**src/rtl/hazard_if.sv**
```systemverilog
// hazard_if: bundle of signals between the pipeline datapath and the hazard sequencer.
//   master modport - datapath side: drives stage register/source info, receives stall,
//                    flush, forwarding selects, error flag and performance counters.
//   slave modport  - hazard_ctrl side: the mirror image.
// Signal names keep the pipeline-stage suffixes (D/E/M/W) used throughout the core.
interface hazard_if #(
    parameter int REGISTER_ADDRESS_WIDTH = 5,
    parameter int CNT_WIDTH              = 32
);
    // Decode / Execute / Memory / Writeback register indices and controls
    logic [REGISTER_ADDRESS_WIDTH-1:0] Rs1D_i, Rs2D_i;
    logic [REGISTER_ADDRESS_WIDTH-1:0] Rs1E_i, Rs2E_i, RdE_i;
    logic [1:0]                        ResultSrcE_i;
    logic                              PCSrcE_i;
    logic [REGISTER_ADDRESS_WIDTH-1:0] RdM_i;
    logic                              RegWriteM_i;
    logic [REGISTER_ADDRESS_WIDTH-1:0] RdW_i;
    logic                              RegWriteW_i;
    logic                              MemAccessM_i, MemReadyM_i;

    // Pipeline register controls, forwarding selects, status
    logic                              StallF_o, StallD_o, StallE_o, StallM_o, StallW_o;
    logic                              FlushD_o, FlushE_o;
    logic [1:0]                        ForwardAE_o, ForwardBE_o;
    logic                              MemErr_o;
    logic [CNT_WIDTH-1:0]              StallCnt_o, FlushCnt_o;

    modport master (
        output Rs1D_i, Rs2D_i, Rs1E_i, Rs2E_i, RdE_i, ResultSrcE_i, PCSrcE_i,
               RdM_i, RegWriteM_i, RdW_i, RegWriteW_i, MemAccessM_i, MemReadyM_i,
        input  StallF_o, StallD_o, StallE_o, StallM_o, StallW_o, FlushD_o, FlushE_o,
               ForwardAE_o, ForwardBE_o, MemErr_o, StallCnt_o, FlushCnt_o
    );

    modport slave (
        input  Rs1D_i, Rs2D_i, Rs1E_i, Rs2E_i, RdE_i, ResultSrcE_i, PCSrcE_i,
               RdM_i, RegWriteM_i, RdW_i, RegWriteW_i, MemAccessM_i, MemReadyM_i,
        output StallF_o, StallD_o, StallE_o, StallM_o, StallW_o, FlushD_o, FlushE_o,
               ForwardAE_o, ForwardBE_o, MemErr_o, StallCnt_o, FlushCnt_o
    );
endinterface

```
**src/rtl/hazard_ctrl.sv**
```systemverilog
// hazard_ctrl: pipeline sequencer for the 5-stage RV32 core.
//   clk_i  - clock, rising edge
//   rst_i  - asynchronous reset, active-high
//   hz     - hazard_if.slave: stage register indices/controls in; stall, flush,
//            forwarding selects, sticky memory-timeout error and saturating
//            stall/flush cycle counters out.
// Stall/flush/forwarding are combinational (zero latency); only the memory-wait
// FSM, its wait counter and the performance counters are registered.
module hazard_ctrl #(
    parameter int REGISTER_ADDRESS_WIDTH = 5,
    parameter int CNT_WIDTH              = 32,
    parameter int MEM_TIMEOUT            = 16
) (
    input logic     clk_i,
    input logic     rst_i,
    hazard_if.slave hz
);
    // Wide enough to hold MEM_TIMEOUT; saturates so a disabled timeout cannot wrap.
    localparam int WAIT_W = $clog2(MEM_TIMEOUT + 2);

    typedef enum logic [1:0] {
        ST_RUN      = 2'd0,
        ST_MEM_WAIT = 2'd1,
        ST_ERROR    = 2'd2
    } state_e;

    state_e               state_q, state_d;
    logic [WAIT_W-1:0]    wait_cnt_q, wait_cnt_d;
    logic [CNT_WIDTH-1:0] stall_cnt_q, stall_cnt_d;
    logic [CNT_WIDTH-1:0] flush_cnt_q, flush_cnt_d;

    logic       mem_busy, mem_stall, lw_stall;
    logic       stall_f, stall_d, stall_e, stall_m, stall_w;
    logic       flush_d, flush_e;
    logic [1:0] fwd_a, fwd_b;

    // Memory stage result beats Writeback result; x0 is never forwarded.
    function automatic logic [1:0] fwd_sel(
        input logic [REGISTER_ADDRESS_WIDTH-1:0] rs,
        input logic [REGISTER_ADDRESS_WIDTH-1:0] rd_m,
        input logic                              we_m,
        input logic [REGISTER_ADDRESS_WIDTH-1:0] rd_w,
        input logic                              we_w
    );
        if (we_m && rd_m != '0 && rd_m == rs) return 2'b10;
        if (we_w && rd_w != '0 && rd_w == rs) return 2'b01;
        return 2'b00;
    endfunction

    assign mem_busy  = hz.MemAccessM_i & ~hz.MemReadyM_i;
    assign mem_stall = mem_busy | (state_q == ST_ERROR);
    assign lw_stall  = (hz.ResultSrcE_i == 2'b01) && (hz.RdE_i != '0) &&
                       ((hz.Rs1D_i == hz.RdE_i) || (hz.Rs2D_i == hz.RdE_i));

    // Pipeline control: memory stall > taken branch > load-use bubble.
    always_comb begin
        // NOTE: every output gets a default before any branch, so no latch is inferred.
        stall_f = 1'b0;
        stall_d = 1'b0;
        stall_e = 1'b0;
        stall_m = 1'b0;
        stall_w = 1'b0;
        flush_d = 1'b0;
        flush_e = 1'b0;
        fwd_a   = 2'b00;
        fwd_b   = 2'b00;
        if (!rst_i) begin
            fwd_a = fwd_sel(hz.Rs1E_i, hz.RdM_i, hz.RegWriteM_i, hz.RdW_i, hz.RegWriteW_i);
            fwd_b = fwd_sel(hz.Rs2E_i, hz.RdM_i, hz.RegWriteM_i, hz.RdW_i, hz.RegWriteW_i);
            if (mem_stall) begin
                // Freeze everything; a branch in E is re-evaluated once released.
                stall_f = 1'b1;
                stall_d = 1'b1;
                stall_e = 1'b1;
                stall_m = 1'b1;
                stall_w = 1'b1;
            end else if (hz.PCSrcE_i) begin
                // The load-use consumer in D is on the wrong path, so flushing wins.
                flush_d = 1'b1;
                flush_e = 1'b1;
            end else if (lw_stall) begin
                stall_f = 1'b1;
                stall_d = 1'b1;
                flush_e = 1'b1;
            end
        end
    end

    // Memory-wait FSM. wait_cnt counts stalled memory cycles seen so far, so a wait of
    // MEM_TIMEOUT cycles releases normally and the (MEM_TIMEOUT+1)-th stalled edge errors.
    always_comb begin
        state_d    = state_q;
        wait_cnt_d = wait_cnt_q;
        case (state_q)
            ST_RUN: begin
                wait_cnt_d = '0;
                if (mem_busy) begin
                    state_d    = ST_MEM_WAIT;
                    wait_cnt_d = WAIT_W'(1);
                end
            end
            ST_MEM_WAIT: begin
                if (!mem_busy) begin
                    state_d    = ST_RUN;
                    wait_cnt_d = '0;
                end else if (MEM_TIMEOUT > 0 && wait_cnt_q == WAIT_W'(MEM_TIMEOUT)) begin
                    state_d = ST_ERROR;
                end else if (wait_cnt_q != '1) begin
                    wait_cnt_d = wait_cnt_q + WAIT_W'(1);
                end
            end
            ST_ERROR: state_d = ST_ERROR;
            default: begin
                state_d    = ST_RUN;
                wait_cnt_d = '0;
            end
        endcase
    end

    // Saturating performance counters.
    always_comb begin
        stall_cnt_d = stall_cnt_q;
        flush_cnt_d = flush_cnt_q;
        if (stall_f && stall_cnt_q != '1) stall_cnt_d = stall_cnt_q + CNT_WIDTH'(1);
        if (flush_e && flush_cnt_q != '1) flush_cnt_d = flush_cnt_q + CNT_WIDTH'(1);
    end

    // NOTE: all state here is control/status and must start known, so every flop is reset.
    always_ff @(posedge clk_i or posedge rst_i) begin
        if (rst_i) begin
            state_q     <= ST_RUN;
            wait_cnt_q  <= '0;
            stall_cnt_q <= '0;
            flush_cnt_q <= '0;
        end else begin
            // NOTE: non-blocking assignments so every flop samples pre-edge values.
            state_q     <= state_d;
            wait_cnt_q  <= wait_cnt_d;
            stall_cnt_q <= stall_cnt_d;
            flush_cnt_q <= flush_cnt_d;
        end
    end

    assign hz.StallF_o    = stall_f;
    assign hz.StallD_o    = stall_d;
    assign hz.StallE_o    = stall_e;
    assign hz.StallM_o    = stall_m;
    assign hz.StallW_o    = stall_w;
    assign hz.FlushD_o    = flush_d;
    assign hz.FlushE_o    = flush_e;
    assign hz.ForwardAE_o = fwd_a;
    assign hz.ForwardBE_o = fwd_b;
    assign hz.MemErr_o    = (state_q == ST_ERROR);
    assign hz.StallCnt_o  = stall_cnt_q;
    assign hz.FlushCnt_o  = flush_cnt_q;
endmodule
```
**src/flat_wrapper.sv**
```systemverilog
// flat-port wrapper written by rule: the top's interface ports become plain ports
module hazard_ctrl_flat 
#(
    parameter int REGISTER_ADDRESS_WIDTH = 5,
    parameter int CNT_WIDTH              = 32,
    parameter int MEM_TIMEOUT            = 16
)
  (clk_i, rst_i, hz_Rs1D_i, hz_Rs2D_i, hz_Rs1E_i, hz_Rs2E_i, hz_RdE_i, hz_ResultSrcE_i, hz_PCSrcE_i, hz_RdM_i, hz_RegWriteM_i, hz_RdW_i, hz_RegWriteW_i, hz_MemAccessM_i, hz_MemReadyM_i, hz_StallF_o, hz_StallD_o, hz_StallE_o, hz_StallM_o, hz_StallW_o, hz_FlushD_o, hz_FlushE_o, hz_ForwardAE_o, hz_ForwardBE_o, hz_MemErr_o, hz_StallCnt_o, hz_FlushCnt_o);
  hazard_if #(.REGISTER_ADDRESS_WIDTH(REGISTER_ADDRESS_WIDTH), .CNT_WIDTH(CNT_WIDTH)) hz_i ();
  input logic clk_i;
  input logic rst_i;
  input wire logic [$bits(hz_i.Rs1D_i)-1:0] hz_Rs1D_i;
  input wire logic [$bits(hz_i.Rs2D_i)-1:0] hz_Rs2D_i;
  input wire logic [$bits(hz_i.Rs1E_i)-1:0] hz_Rs1E_i;
  input wire logic [$bits(hz_i.Rs2E_i)-1:0] hz_Rs2E_i;
  input wire logic [$bits(hz_i.RdE_i)-1:0] hz_RdE_i;
  input wire logic [$bits(hz_i.ResultSrcE_i)-1:0] hz_ResultSrcE_i;
  input wire logic [$bits(hz_i.PCSrcE_i)-1:0] hz_PCSrcE_i;
  input wire logic [$bits(hz_i.RdM_i)-1:0] hz_RdM_i;
  input wire logic [$bits(hz_i.RegWriteM_i)-1:0] hz_RegWriteM_i;
  input wire logic [$bits(hz_i.RdW_i)-1:0] hz_RdW_i;
  input wire logic [$bits(hz_i.RegWriteW_i)-1:0] hz_RegWriteW_i;
  input wire logic [$bits(hz_i.MemAccessM_i)-1:0] hz_MemAccessM_i;
  input wire logic [$bits(hz_i.MemReadyM_i)-1:0] hz_MemReadyM_i;
  output wire logic [$bits(hz_i.StallF_o)-1:0] hz_StallF_o;
  output wire logic [$bits(hz_i.StallD_o)-1:0] hz_StallD_o;
  output wire logic [$bits(hz_i.StallE_o)-1:0] hz_StallE_o;
  output wire logic [$bits(hz_i.StallM_o)-1:0] hz_StallM_o;
  output wire logic [$bits(hz_i.StallW_o)-1:0] hz_StallW_o;
  output wire logic [$bits(hz_i.FlushD_o)-1:0] hz_FlushD_o;
  output wire logic [$bits(hz_i.FlushE_o)-1:0] hz_FlushE_o;
  output wire logic [$bits(hz_i.ForwardAE_o)-1:0] hz_ForwardAE_o;
  output wire logic [$bits(hz_i.ForwardBE_o)-1:0] hz_ForwardBE_o;
  output wire logic [$bits(hz_i.MemErr_o)-1:0] hz_MemErr_o;
  output wire logic [$bits(hz_i.StallCnt_o)-1:0] hz_StallCnt_o;
  output wire logic [$bits(hz_i.FlushCnt_o)-1:0] hz_FlushCnt_o;
  assign hz_i.Rs1D_i = hz_Rs1D_i;
  assign hz_i.Rs2D_i = hz_Rs2D_i;
  assign hz_i.Rs1E_i = hz_Rs1E_i;
  assign hz_i.Rs2E_i = hz_Rs2E_i;
  assign hz_i.RdE_i = hz_RdE_i;
  assign hz_i.ResultSrcE_i = hz_ResultSrcE_i;
  assign hz_i.PCSrcE_i = hz_PCSrcE_i;
  assign hz_i.RdM_i = hz_RdM_i;
  assign hz_i.RegWriteM_i = hz_RegWriteM_i;
  assign hz_i.RdW_i = hz_RdW_i;
  assign hz_i.RegWriteW_i = hz_RegWriteW_i;
  assign hz_i.MemAccessM_i = hz_MemAccessM_i;
  assign hz_i.MemReadyM_i = hz_MemReadyM_i;
  assign hz_StallF_o = hz_i.StallF_o;
  assign hz_StallD_o = hz_i.StallD_o;
  assign hz_StallE_o = hz_i.StallE_o;
  assign hz_StallM_o = hz_i.StallM_o;
  assign hz_StallW_o = hz_i.StallW_o;
  assign hz_FlushD_o = hz_i.FlushD_o;
  assign hz_FlushE_o = hz_i.FlushE_o;
  assign hz_ForwardAE_o = hz_i.ForwardAE_o;
  assign hz_ForwardBE_o = hz_i.ForwardBE_o;
  assign hz_MemErr_o = hz_i.MemErr_o;
  assign hz_StallCnt_o = hz_i.StallCnt_o;
  assign hz_FlushCnt_o = hz_i.FlushCnt_o;
  hazard_ctrl #(.REGISTER_ADDRESS_WIDTH(REGISTER_ADDRESS_WIDTH), .CNT_WIDTH(CNT_WIDTH), .MEM_TIMEOUT(MEM_TIMEOUT)) u_core (.clk_i(clk_i), .rst_i(rst_i), .hz(hz_i));
endmodule
```
**config.mk**
```make
export PLATFORM = ihp-sg13g2
export DESIGN_NAME = hazard_ctrl_flat
export DESIGN_NICKNAME = d
export VERILOG_FILES = /design/src/rtl/hazard_if.sv /design/src/rtl/hazard_ctrl.sv /design/src/flat_wrapper.sv
export SDC_FILE = /design/constraint.sdc
export NUM_CORES = 1
export LEC_CHECK = 0
export ABC_AREA = 1
export BUFFER_PORTS_ARGS = -buffer_cell sg13g2_buf_2
export CAP_MARGIN = 40
export CORE_UTILIZATION = 49
export DETAILED_ROUTE_END_ITERATION = 16
export MAX_ROUTING_LAYER = Metal4
export PLACE_DENSITY = 0.75
export SETUP_SLACK_MARGIN = 0.3
export SYNTH_ARGS = -nofsm -noshare
export SYNTH_HDL_FRONTEND = slang
export SYNTH_SLANG_ARGS = --single-unit
```
**constraint.sdc**
```tcl
create_clock -name clk_i -period 2.2 [get_ports clk_i]
set_input_delay 0 -clock clk_i [delete_from_list [all_inputs] [get_ports clk_i]]
set_output_delay 0 -clock clk_i [all_outputs]
set_load 0.05 [all_outputs]
```
==> metrics.md, run 1 <==
| Metric | Value |
|---|---|
| Hold path startpoint | `hz_ResultSrcE_i[0]` |
| Core area | `0.01575 mm2` |
| Failing checks | `max-fanout violations` |
| ANT cells | `0` |
| Post-synthesis instance total | `534` |
| Cell Chain, Critical Path | `nand2_2, nor3_2, nand4_1, buf_2, nor3_2, nand4_1, nor3_2, nand4_1, buf_1, nor3_2, buf_1, nand2_1, nand2_1, nand3_1, nand2_1` |
| Vias in the first global route | `3852` |
| Worst path max stage delay | `0.21 ns` |
| CTS tree | `done` |
| Hold Path Depth | `7` |
| Final net count | `775` |
| Net switching power | `0.001215 W` |
| Max_cap viols | `0` |
| CTS max path bufs | `2` |
| Syn_nets | `578` |
| Gr usage total | `11.40%` |
| DR vias/cell | `5.483` |
| Cell area after synthesis | `0.007891 mm2` |
| Die Y | `161.9 um` |
| Commonest cells after routing, fill and taps aside | `127 x buf_2, 87 x inv_1, 76 x nand2_1` |
| Critical path's top delay family | `simple AND/OR/NAND/NOR gates` |
| Placed Instances | `673` |
| Final setup violation count | `0` |
| Sw Ratio | `28.87%` |
| Clk network pwr share | `22.9%` |
| Share of cells above drive strength 1 | `27.96%` |
| Kind of critical path | `reg -> reg` |
| R2R Path End | `u_core.hz.StallCnt_o[30]$_DFFE_PP0P_` |
| R2R Setup Slk | `0.20 ns` |
| Core Rows | `33` |
| Warnings from Yosys | `1` |
| IO buf count | `119` |
| Status | `complete, but fails checks` |
| # DRC | `0` |
| First-pass GRT wire length | `24950 um` |
| Sequential element share of the synthesized area | `44.08%` |
| RePlAce Congestion | `0.6305` |
| Clock Latency Late Sink | `0.33 ns` |
| #FFs+latches synth | `71` |
| Hold Path End | `u_core.hz.StallCnt_o[31]$_DFFE_PP0P_` |
| Largest net degree at the start of global routing | `17` |
| Worst EP arrival | `2.22 ns` |
| Seq pwr share | `51.7%` |
| Pleak | `418.9 nW` |
| CP dominant cell by count | `nor3_2` |
| DIE AREA | `0.02621 mm2` |
| Sum Neg Setup Slack | `0 ns` |
| Comb power frac | `25.4%` |
| P_int | `0.002994 W` |
| Worst r2r src | `u_core.hz.StallCnt_o[1]$_DFFE_PP0P_` |
| Max-fanout violation count | `1` |
| CTS buffer count | `17` |
| Worst vdd ir | `0.009423 V` |
| Crit path buffers/inverters | `3` |
| Post-DP HPWL | `12590 um` |
| Starting density of the core | `50.11%` |
| CP Launch Type | `register` |
| IO Count | `120` |
| Pre-Repair DR Iteration Count | `4` |
| Initial antenna violation count | `0` |
| Unrepaired setup endpoints after global routing | `yes` |
| Syn Area/Cell | `14.78 um2` |
| Tapcell count | `0` |
| Root Driver | `buf_4` |
| Measured slew at the worst slew-check pin | `0.2791 ns` |
| Most common cell after layout, fill and taps aside | `buf_2` |
| Syn-to-layout area delta | `27.22%` |
| Slew HR | `88.87%` |
| Final hold violations | `0` |
| Max Slew Vio Count | `0` |
| Post-route non-filler standard cell count | `744` |
| Sink Count | `71` |
| Die X | `161.9 um` |
| Final core occ | `63.75%` |
| CP max-delay cell | `nand4_1` |
| Post-Route WL | `16490 um` |
| Post-route ant nets | `0` |
| Max Clk Rate | `499.4 MHz` |
| Grt total ovfl | `0` |
| Clock-pin slew on the worst setup and hold paths | `0.03 ns` |
| Worst EP required | `2.41 ns` |
| Routed wire length per instance | `22.17 um` |
| Final min period | `2.002 ns` |
| Vias | `4079` |
| Pwr Density | `419.3 mW/mm2` |
| Tcrit/Tclk final | `91.02%` |
| Hold Crit Class | `in -> reg` |
| Critical Path End Type | `register` |
| Reg2reg path depth | `15` |
| 1st-iter DRT viols | `202` |
| Skew final | `0.006279 ns` |
| H-tree levels | `4` |
| Netlist cell types | `27` |
| Crit Path Max Fanout | `4` |
-- layer usage --
metal / wire length, um / global-route usage [%] / share of wire [%] / vias to the layer above
Metal2: 9670 / 22.88 / 59 / 1800
Metal5: 0 / - / 0 / -
Metal1: - / - / - / 2167
Metal4: 632 / 0.1038 / 3.8 / 0
Metal3: 6189 / 11.25 / 38 / 112
-- synth_stat cells --
library cell / count / share of area, %
xnor2_1: 53 / 9.7
o21ai_1: 68 / 7.8
dfrbpq_1: 71 / 44
buf_16: 5 / 2.9
nand4_1: 12 / 1.7
and2_1: 6 / 0.69
a21oi_1: 12 / 1.4
nor3_1: 13 / 1.5
inv_1: 80 / 5.5
xor2_1: 22 / 4.0
a21o_1: 2 / 0.32
buf_4: 1 / 0.18
or3_1: 1 / 0.16
a21oi_2: 1 / 0.18
buf_2: 7 / 0.80
nor2b_1: 6 / 0.69
buf_1: 5 / 0.46
nand2_1: 92 / 8.5
buf_8: 1 / 0.30
nor2_1: 27 / 2.5
nor3_2: 7 / 1.4
nor2_2: 1 / 0.14
nand2_2: 7 / 0.97
nand2b_1: 5 / 0.57
a22oi_1: 1 / 0.14
nand3_1: 21 / 2.4
nor4_1: 7 / 0.97
-- worst register-to-register path, delay by kind of cell, from the launching register on --
kind,cells,stage delay (ns)
buffers and inverters,3,0.36
DFF,1,0.20
and+or+nand+nor,12,1.31
-- state kept, by name (all words and copies together) (netlist names) --
register and flops:
u_core.hz.FlushCnt_o 32, u_core.hz.StallCnt_o 32, u_core.wait_cnt_q 5, u_core.state_q 2
-- power by group through the flow --
| stage | Combinational, W | Clock, W | Sequential [W] |
|---|---|---|---|
| 2_1_floorplan | 0.000383 | 0 | 0.00253 |
| 3_3_place_gp | 0.000991 | 0 | 0.00219 |
| 3_5_place_dp | 0.00101 | 0 | 0.00220 |
| 4_1_cts | 0.00102 | 0.000995 | 0.00219 |
| 5_1_grt | 0.00114 | 0.00105 | 0.00220 |
| 6_report | 0.00107 | 0.000964 | 0.00218 |
-- metrics by stage --
step / cell area (um2) / power [W] / hold WS [ns] / worst slack (ns)
2_1_floorplan: 7951 / 0.002909 / 0.07745 / 0.06540
3_3_place_gp: 8974 / 0.003181 / 0.2685 / 0.2488
3_5_place_dp: 8974 / 0.003211 / 0.2716 / 0.1183
4_1_cts: 9663 / 0.004199 / 0.09049 / 0.2990
5_1_grt: 10040 / 0.004388 / 0.1098 / 0.07833
6_report: 10040 / 0.004210 / 0.1063 / 0.1975
-- worst max path at each step --
stage / startpoint / to / slack [ns] / depth (start not counted)
floorplan: u_core.hz.FlushCnt_o[0]$_DFFE_PP0P_ / u_core.hz.FlushCnt_o[0]$_DFFE_PP0P_ / 0.07 / 13
global placement: u_core.hz.StallCnt_o[0]$_DFFE_PP0P_ / u_core.hz.StallCnt_o[10]$_DFFE_PP0P_ / 0.25 / 14
detailed placement: u_core.hz.StallCnt_o[0]$_DFFE_PP0P_ / u_core.hz.StallCnt_o[10]$_DFFE_PP0P_ / 0.12 / 14
CTS: u_core.hz.StallCnt_o[0]$_DFFE_PP0P_ / u_core.hz.StallCnt_o[10]$_DFFE_PP0P_ / 0.30 / 14
global route: u_core.hz.StallCnt_o[1]$_DFFE_PP0P_ / u_core.hz.StallCnt_o[31]$_DFFE_PP0P_ / 0.08 / 12
finish: u_core.hz.StallCnt_o[1]$_DFFE_PP0P_ / u_core.hz.StallCnt_o[30]$_DFFE_PP0P_ / 0.20 / 15
-- cells by family after synthesis --
family / count (synthesis) / share of synthesized area, %
compound gates: 84 / 9.841
xor+xnor: 75 / 13.80
buf+inv: 99 / 10.14
flops: 71 / 44.08
simple gates: 205 / 22.14
-- area by class of cell --
cell class / count / area (um2)
Timing Repair Buffer: 197 / 1907
Sequential cell: 71 / 3491
Inverter: 80 / 439.1
Fill cell: 813 / 5708
Clock buffer: 23 / 435.5
Clock inverter: 9 / 48.99
Multi-Input combinational cell: 364 / 3718
-- what timing repair did --
| item | 4_1_cts | 5_1_grt |
|---|---|---|
| hold buffers | 4 | 0 |
| hold endpoints to repair | 7 | 0 |
| setup buffers | 17 | 18 |
| pin swaps | 3 | 16 |
| endpoints found under the setup margin | 32 | 64 |
| gates resized for setup | 3 | 50 |
Note: power is estimated with default switching activity, not from simulation.
==> run 2: changes to the inputs <==
--- a/config.mk
+++ b/config.mk
@@ -10,8 +10,10 @@
 export CAP_MARGIN = 40
 export CORE_UTILIZATION = 49
 export DETAILED_ROUTE_END_ITERATION = 16
+export GPL_ROUTABILITY_DRIVEN = 0
 export MAX_ROUTING_LAYER = Metal4
 export PLACE_DENSITY = 0.75
+export RECOVER_POWER = 50
 export SETUP_SLACK_MARGIN = 0.3
 export SYNTH_ARGS = -nofsm -noshare
 export SYNTH_HDL_FRONTEND = slang
==> run 2 against run 1 <==
Against the previous run: the run still ends with max-fanout violations unresolved; clock power about the same; worst hold slack got worse by 0.0032 ns; power down 1.2%; sequential share of layout area increased by 0.42 points; sequential power about the same; cell area shrank 1.2%; via count hardly changed; count of clock-buffer cells in the layout did not move; clock skew hardly changed; routed wire length decreased by 0.15%; first-iteration DRC count up 13%; die area unchanged; largest cell class unchanged; highest routed layer unchanged.
==> metrics.md, run 2 (synthesis gave the netlist of run 1 again) <==
| Metric | Value |
|---|---|
| Status | `complete, but fails checks` |
| Failing checks | `max-fanout violations` |
| Placed Instances | `673` |
| Commonest cells after routing, fill and taps aside | `121 x buf_1, 88 x inv_1, 76 x nand2_1` |
| Place WS | `0.1183 ns` |
| Post-DP HPWL | `12590 um` |
| Measured slew at the worst slew-check pin | `0.2755 ns` |
| Critical path's top delay family | `simple AND/OR/NAND/NOR gates` |
| Sum Neg Setup Slack | `0 ns` |
| Starting density of the core | `50.11%` |
| Origin of the worst setup path | `u_core.hz.StallCnt_o[1]$_DFFE_PP0P_` |
| CP dominant cell by count | `nor3_2` |
| Max-fanout violation count | `1` |
| Clock Latency Late Sink | `0.33 ns` |
| Unrepaired setup endpoints after global routing | `yes` |
| DIE AREA | `0.02621 mm2` |
| Die X | `161.9 um` |
| Pleak | `416.2 nW` |
| Crit path buffers/inverters | `3` |
| Crit Path Max Fanout | `4` |
| Initial antenna violation count | `0` |
| IO buf count | `119` |
| Tcrit/Tclk final | `91.44%` |
| R2R Path End | `u_core.hz.StallCnt_o[30]$_DFFE_PP0P_` |
| First-pass GRT wire length | `24950 um` |
| Worst path max stage delay | `0.21 ns` |
| Max Clk Rate | `497.1 MHz` |
| R2R Setup Slk | `0.19 ns` |
| Core area | `0.01575 mm2` |
| Root Driver | `buf_4` |
| Worst r2r src | `u_core.hz.StallCnt_o[1]$_DFFE_PP0P_` |
| Sink Count | `71` |
| Syn-to-layout area delta | `25.71%` |
| # DRC | `0` |
| H-tree levels | `4` |
| IO Count | `120` |
| Vias in the first global route | `3852` |
| Gr usage total | `11.40%` |
| Final setup violation count | `0` |
| CP Capture Point | `u_core.hz.StallCnt_o[30]$_DFFE_PP0P_` |
| Max Slew Vio Count | `0` |
| Clock-pin slew on the worst setup and hold paths | `0.03 ns` |
| Kind of critical path | `reg -> reg` |
| Pre-Repair DR Iteration Count | `4` |
| Final net count | `775` |
| Pwr Density | `419.4 mW/mm2` |
| ANT cells | `0` |
| Worst vdd ir | `0.008287 V` |
| Grt total ovfl | `0` |
| Worst EP arrival | `2.22 ns` |
| Crit path depth | `15` |
| Routed wire length per instance | `22.13 um` |
| Post-route non-filler standard cell count | `744` |
| Final hold violations | `0` |
| Slew HR | `89.01%` |
| CP max-delay cell | `nand4_1` |
| Tapcell count | `0` |
| Skew final | `0.006150 ns` |
| Largest net degree at the start of global routing | `17` |
| CP Launch Type | `register` |
| Core Rows | `33` |
| Reg2reg path depth | `15` |
| Post-route setup slack | `0.1883 ns` |
| Final core occ | `62.99%` |
| Final min period | `2.012 ns` |
| Critical Path End Type | `register` |
| CTS buffer count | `17` |
| CTS tree | `done` |
| Share of cells above drive strength 1 | `19.09%` |
| CTS max path bufs | `2` |
| Worst EP required | `2.41 ns` |
| Cell Chain, Critical Path | `nand2_2, nor3_2, nand4_1, buf_2, nor3_2, nand4_1, nor3_2, nand4_1, buf_1, nor3_2, buf_1, nand2_1, nand2_1, nand3_1, nand2_1` |
| Vias | `4082` |
| Post-Route WL | `16470 um` |
| Hold Crit Class | `in -> reg` |
| Max_cap viols | `0` |
| DR vias/cell | `5.487` |
| Most common cell after layout, fill and taps aside | `buf_1` |
| 1st-iter DRT viols | `228` |
| Post-route ant nets | `0` |
| Die Y | `161.9 um` |
[run 2: what timing repair did]
| action | in CTS | in global routing |
|---|---|---|
| hold buffers | 4 | 0 |
| hold endpoints to repair | 7 | 0 |
| setup buffers | 17 | 18 |
| resized for setup | 3 | 50 |
| pin swaps | 3 | 16 |
| endpoints found under the setup margin | 32 | 64 |
[run 2: routing by layer]
metal	track usage, %	wire, um
Metal5	-	0
Metal4	0.1038	677
Metal2	22.88	9634
Metal3	11.25	6155
[run 2: through the flow]
stage | hold slack, ns | cell area [um2] | power, W
3_3_place_gp | 0.2685 | 8974 | 0.003181
6_report | 0.1031 | 9919 | 0.004160
3_5_place_dp | 0.2716 | 8974 | 0.003211
2_1_floorplan | 0.07745 | 7951 | 0.002909
5_1_grt | 0.1098 | 9919 | 0.004339
4_1_cts | 0.09049 | 9663 | 0.004199
[run 2: area by class of cell]
cell class / count / area (um2)
Clock buffer: 23 / 435.5
Multi-Input combinational cell: 364 / 3718
Fill cell: 845 / 5828
Inverter: 80 / 437.3
Clock inverter: 9 / 48.99
Timing Repair Buffer: 197 / 1789
Sequential cell: 71 / 3491
[run 2: tightest hold or removal path: stages]
cell      delay, ns
buf_2          0.06
nand2b_1       0.04
a21oi_1        0.04
nand2_1        0.05
inv_1          0.03
a21oi_1        0.10
o21ai_1        0.06
[run 2: how the worst min path moves through the flow]
stage	cells after the start	to	slack (ns)	startpoint
global placement	5	u_core.state_q[0]$_DFFE_PP0P_	0.27	hz_MemAccessM_i
detailed placement	5	u_core.state_q[0]$_DFFE_PP0P_	0.27	hz_MemAccessM_i
floorplan	1	hz_StallE_o	0.08	rst_i
CTS	7	u_core.hz.StallCnt_o[31]$_DFFE_PP0P_	0.09	hz_ResultSrcE_i[0]
finish	7	u_core.hz.StallCnt_o[31]$_DFFE_PP0P_	0.10	hz_ResultSrcE_i[0]
global route	7	u_core.hz.StallCnt_o[31]$_DFFE_PP0P_	0.11	hz_ResultSrcE_i[0]
[run 2: report_power, final]
part | total [W] | internal [W] | switching, W
combinational | 0.00102 | 0.000310 | 0.000711
sequential | 0.00217 | 0.00205 | 0.000126
clock | 0.000966 | 0.000590 | 0.000376
==> run 3: changes to the inputs <==
--- a/config.mk
+++ b/config.mk
@@ -8,12 +8,15 @@
 export ABC_AREA = 1
 export BUFFER_PORTS_ARGS = -buffer_cell sg13g2_buf_2
 export CAP_MARGIN = 40
+export CORE_ASPECT_RATIO = 1.5
 export CORE_UTILIZATION = 49
+export CTS_BUF_LIST = sg13g2_buf_16
 export DETAILED_ROUTE_END_ITERATION = 16
 export GPL_ROUTABILITY_DRIVEN = 0
 export MAX_ROUTING_LAYER = Metal4
 export PLACE_DENSITY = 0.75
 export RECOVER_POWER = 50
+export REMOVE_ABC_BUFFERS = 1
 export SETUP_SLACK_MARGIN = 0.3
 export SYNTH_ARGS = -nofsm -noshare
 export SYNTH_HDL_FRONTEND = slang
==> run 3 against run 2 <==
Against the previous run: the run ends with max-fanout violations, negative setup slack unresolved; clock power is 64% higher; critical path depth rose by 11; register-to-register slack worse by 0.23 ns; global-route usage rose by 1.1 points; cell count rose by 13%; count of clock-buffer cells in the layout down 6; setup slack lost 0.23 ns; sequential power hardly changed; die area is 0.70% higher; non-clock buffer count up 101; routed wire length grew 19%; power increased by 19%.
==> metrics.md, run 3 (synthesis gave the netlist of run 1 again) <==
| Metric | Value |
|---|---|
| Status | `complete, but fails checks` |
| Failing checks | `max-fanout violations, negative setup slack` |
| Worst r2r src | `u_core.hz.FlushCnt_o[2]$_DFFE_PP0P_` |
| R2R Path End | `u_core.hz.FlushCnt_o[4]$_DFFE_PP0P_` |
| Core Rows | `40` |
| Vias in the first global route | `4277` |
| Post-route ant nets | `0` |
| DR vias/cell | `5.631` |
| CP max-delay cell | `dfrbpq_2` |
| Tapcell count | `0` |
| CP Launch Type | `register` |
| Die X | `138.6 um` |
| DIE AREA | `0.02640 mm2` |
| Skew final | `0.003886 ns` |
| Crit Path Max Fanout | `4` |
| Sw Ratio | `27.44%` |
| # DRC | `0` |
| Hold Path Depth | `5` |
| Crit path buffers/inverters | `21` |
| Final setup violation count | `4` |
| Largest net degree at the start of global routing | `17` |
| Pre-Repair DR Iteration Count | `4` |
| Measured slew at the worst slew-check pin | `0.3101 ns` |
| Net switching power | `0.001359 W` |
| Post-route setup slack | `-0.04535 ns` |
| Kind of critical path | `reg -> reg` |
| Starting density of the core | `50.57%` |
| Gr usage total | `12.49%` |
| Critical Path End Type | `register` |
| Slew HR | `87.63%` |
| Clock Latency Late Sink | `0.21 ns` |
| Grt total ovfl | `0` |
| Worst EP required | `2.26 ns` |
| IO buf count | `119` |
| Syn-to-layout area delta | `43.83%` |
| Design Area, Final | `0.01135 mm2` |
| Routed wire length per instance | `23.31 um` |
| Max_cap viols | `0` |
| Tcrit/Tclk final | `102.1%` |
| Final Power | `0.004954 W` |
| R2R Setup Slk | `-0.05 ns` |
| Reg2reg path depth | `26` |
| Sink Count | `71` |
| Initial antenna violation count | `0` |
| ANT cells | `0` |
| Place WS | `-0.02739 ns` |
| CTS tree | `done` |
| Max Clk Rate | `445.4 MHz` |
| Hold Crit Class | `in -> reg` |
| Hold-fix buffers at CTS | `0` |
| Pwr Density | `436.5 mW/mm2` |
| Post-DP HPWL | `12360 um` |
| Worst vdd ir | `0.005616 V` |
| CTS max path bufs | `2` |
| Final min period | `2.245 ns` |
| IO Count | `120` |
| Unrepaired setup endpoints after global routing | `yes` |
| CP dominant cell by count | `buf_1` |
| Die Y | `190.4 um` |
| Hold path startpoint | `hz_MemAccessM_i` |
| Seq pwr share | `44.0%` |
| Worst path max stage delay | `0.19 ns` |
| Critical path's top delay family | `buffers and inverters` |
| H-tree levels | `4` |
| Hold Path End | `u_core.state_q[0]$_DFFE_PP0P_` |
| Clk network pwr share | `31.9%` |
| Post-Route WL | `19560 um` |
| First-pass GRT wire length | `26970 um` |
| Share of cells above drive strength 1 | `26.58%` |
| P_int | `0.003594 W` |
| Clock-pin slew on the worst setup and hold paths | `0.02 ns` |
| Commonest cells after routing, fill and taps aside | `139 x buf_1, 137 x buf_2, 87 x inv_1` |
| Final net count | `876` |
| 1st-iter DRT viols | `386` |
| Vias | `4724` |
| Sum Neg Setup Slack | `-0.1039 ns` |
| Placed cell areas | `0.008940 mm2` |
| Worst EP arrival | `2.30 ns` |
| Pleak | `365.8 nW` |
| Final hold violations | `0` |
| Root Driver | `buf_16` |
| Max-fanout violation count | `1` |
| Core area | `0.01560 mm2` |
| Comb power frac | `24.1%` |
| CTS buffer count | `17` |
| Most common cell after layout, fill and taps aside | `buf_1` |
| Max Slew Vio Count | `0` |
run 3: changes by cell type in the layout (fill, tap and decap cells not counted), moves of 4 or more:
| cell | change |
|---|---|
| buf_2 | +75 |
| buf_16 | +21 |
| buf_1 | +18 |
| buf_4 | -9 |
| buf_8 | -6 |
| nand2_1 | +6 |
| nand2_2 | -6 |
| dlygate4sd3_1 | -4 |
run 3: worst max path at each step:
stage                                   startpoint                                    to  slack (ns)  depth (start not counted)
4_1_cts        u_core.hz.FlushCnt_o[0]$_DFFE_PP0P_   u_core.hz.FlushCnt_o[9]$_DFFE_PP0P_        0.20                         23
2_1_floorplan        u_core.state_q[0]$_DFFE_PP0P_   u_core.hz.StallCnt_o[0]$_DFFE_PP0P_       -1.45                          9
6_report       u_core.hz.FlushCnt_o[2]$_DFFE_PP0P_   u_core.hz.FlushCnt_o[4]$_DFFE_PP0P_       -0.05                         26
5_1_grt        u_core.hz.FlushCnt_o[2]$_DFFE_PP0P_   u_core.hz.FlushCnt_o[7]$_DFFE_PP0P_       -0.19                         24
3_5_place_dp   u_core.hz.StallCnt_o[0]$_DFFE_PP0P_  u_core.hz.StallCnt_o[29]$_DFFE_PP0P_       -0.03                         15
3_3_place_gp   u_core.hz.StallCnt_o[0]$_DFFE_PP0P_  u_core.hz.StallCnt_o[29]$_DFFE_PP0P_        0.12                         15
run 3: routing by layer:
layer	vias up	GRT usage, %	wire length [um]
Metal3	244	12.45	7291
Metal2	2114	24.29	10630
Metal4	0	0.7426	1638
Metal1	2366	-	-
Metal5	-	-	0
run 3: repair_timing:
action / 4_1_cts / 5_1_grt
pin swaps: 21 / 36
gates resized for setup: 33 / 71
endpoints found under the setup margin: 62 / 64
setup buffers: 78 / 59
hold endpoints to repair: 0 / 0
cloned: 0 / 0
run 3: power groups by stage:
| stage | clock network, W | registers (W) | logic [W] |
|---|---|---|---|
| 2_1_floorplan | 0 | 0.00251 | 0.000350 |
| 3_3_place_gp | 0 | 0.00218 | 0.000974 |
| 3_5_place_dp | 0 | 0.00219 | 0.000996 |
| 4_1_cts | 0.00159 | 0.00217 | 0.00106 |
| 5_1_grt | 0.00164 | 0.00220 | 0.00128 |
| 6_report | 0.00158 | 0.00218 | 0.00120 |
run 3: final cells by class:
cell class	count	area [um2]
inverters	80	442.7
repair buffers	298	2879
flip-flops and latches	71	3491
multi-input cells	364	3716
fillers	671	4255
clock inverters	9	48.99
clock buffers	17	771.1
run 3: worst min-delay path, delay by kind of cell:
kind,cells,cell delay [ns]
buffers and inverters,2,0.10
and+or+nand+nor,2,0.12
AOI/OAI and AO/OA,1,0.03
run 3: metrics by stage:
| stage | util [%] | hold WS [ns] | cells |
|---|---|---|---|
| 5_1_grt | 72.73 | 0.07281 | 839 |
| 4_1_cts | 67.07 | 0.04630 | 780 |
| 6_report | 72.73 | 0.06328 | 839 |
| 2_1_floorplan | - | 0.1717 | 515 |
| 3_5_place_dp | 57.29 | 0.2731 | 676 |
| 3_3_place_gp | 57.29 | 0.2661 | 676 |
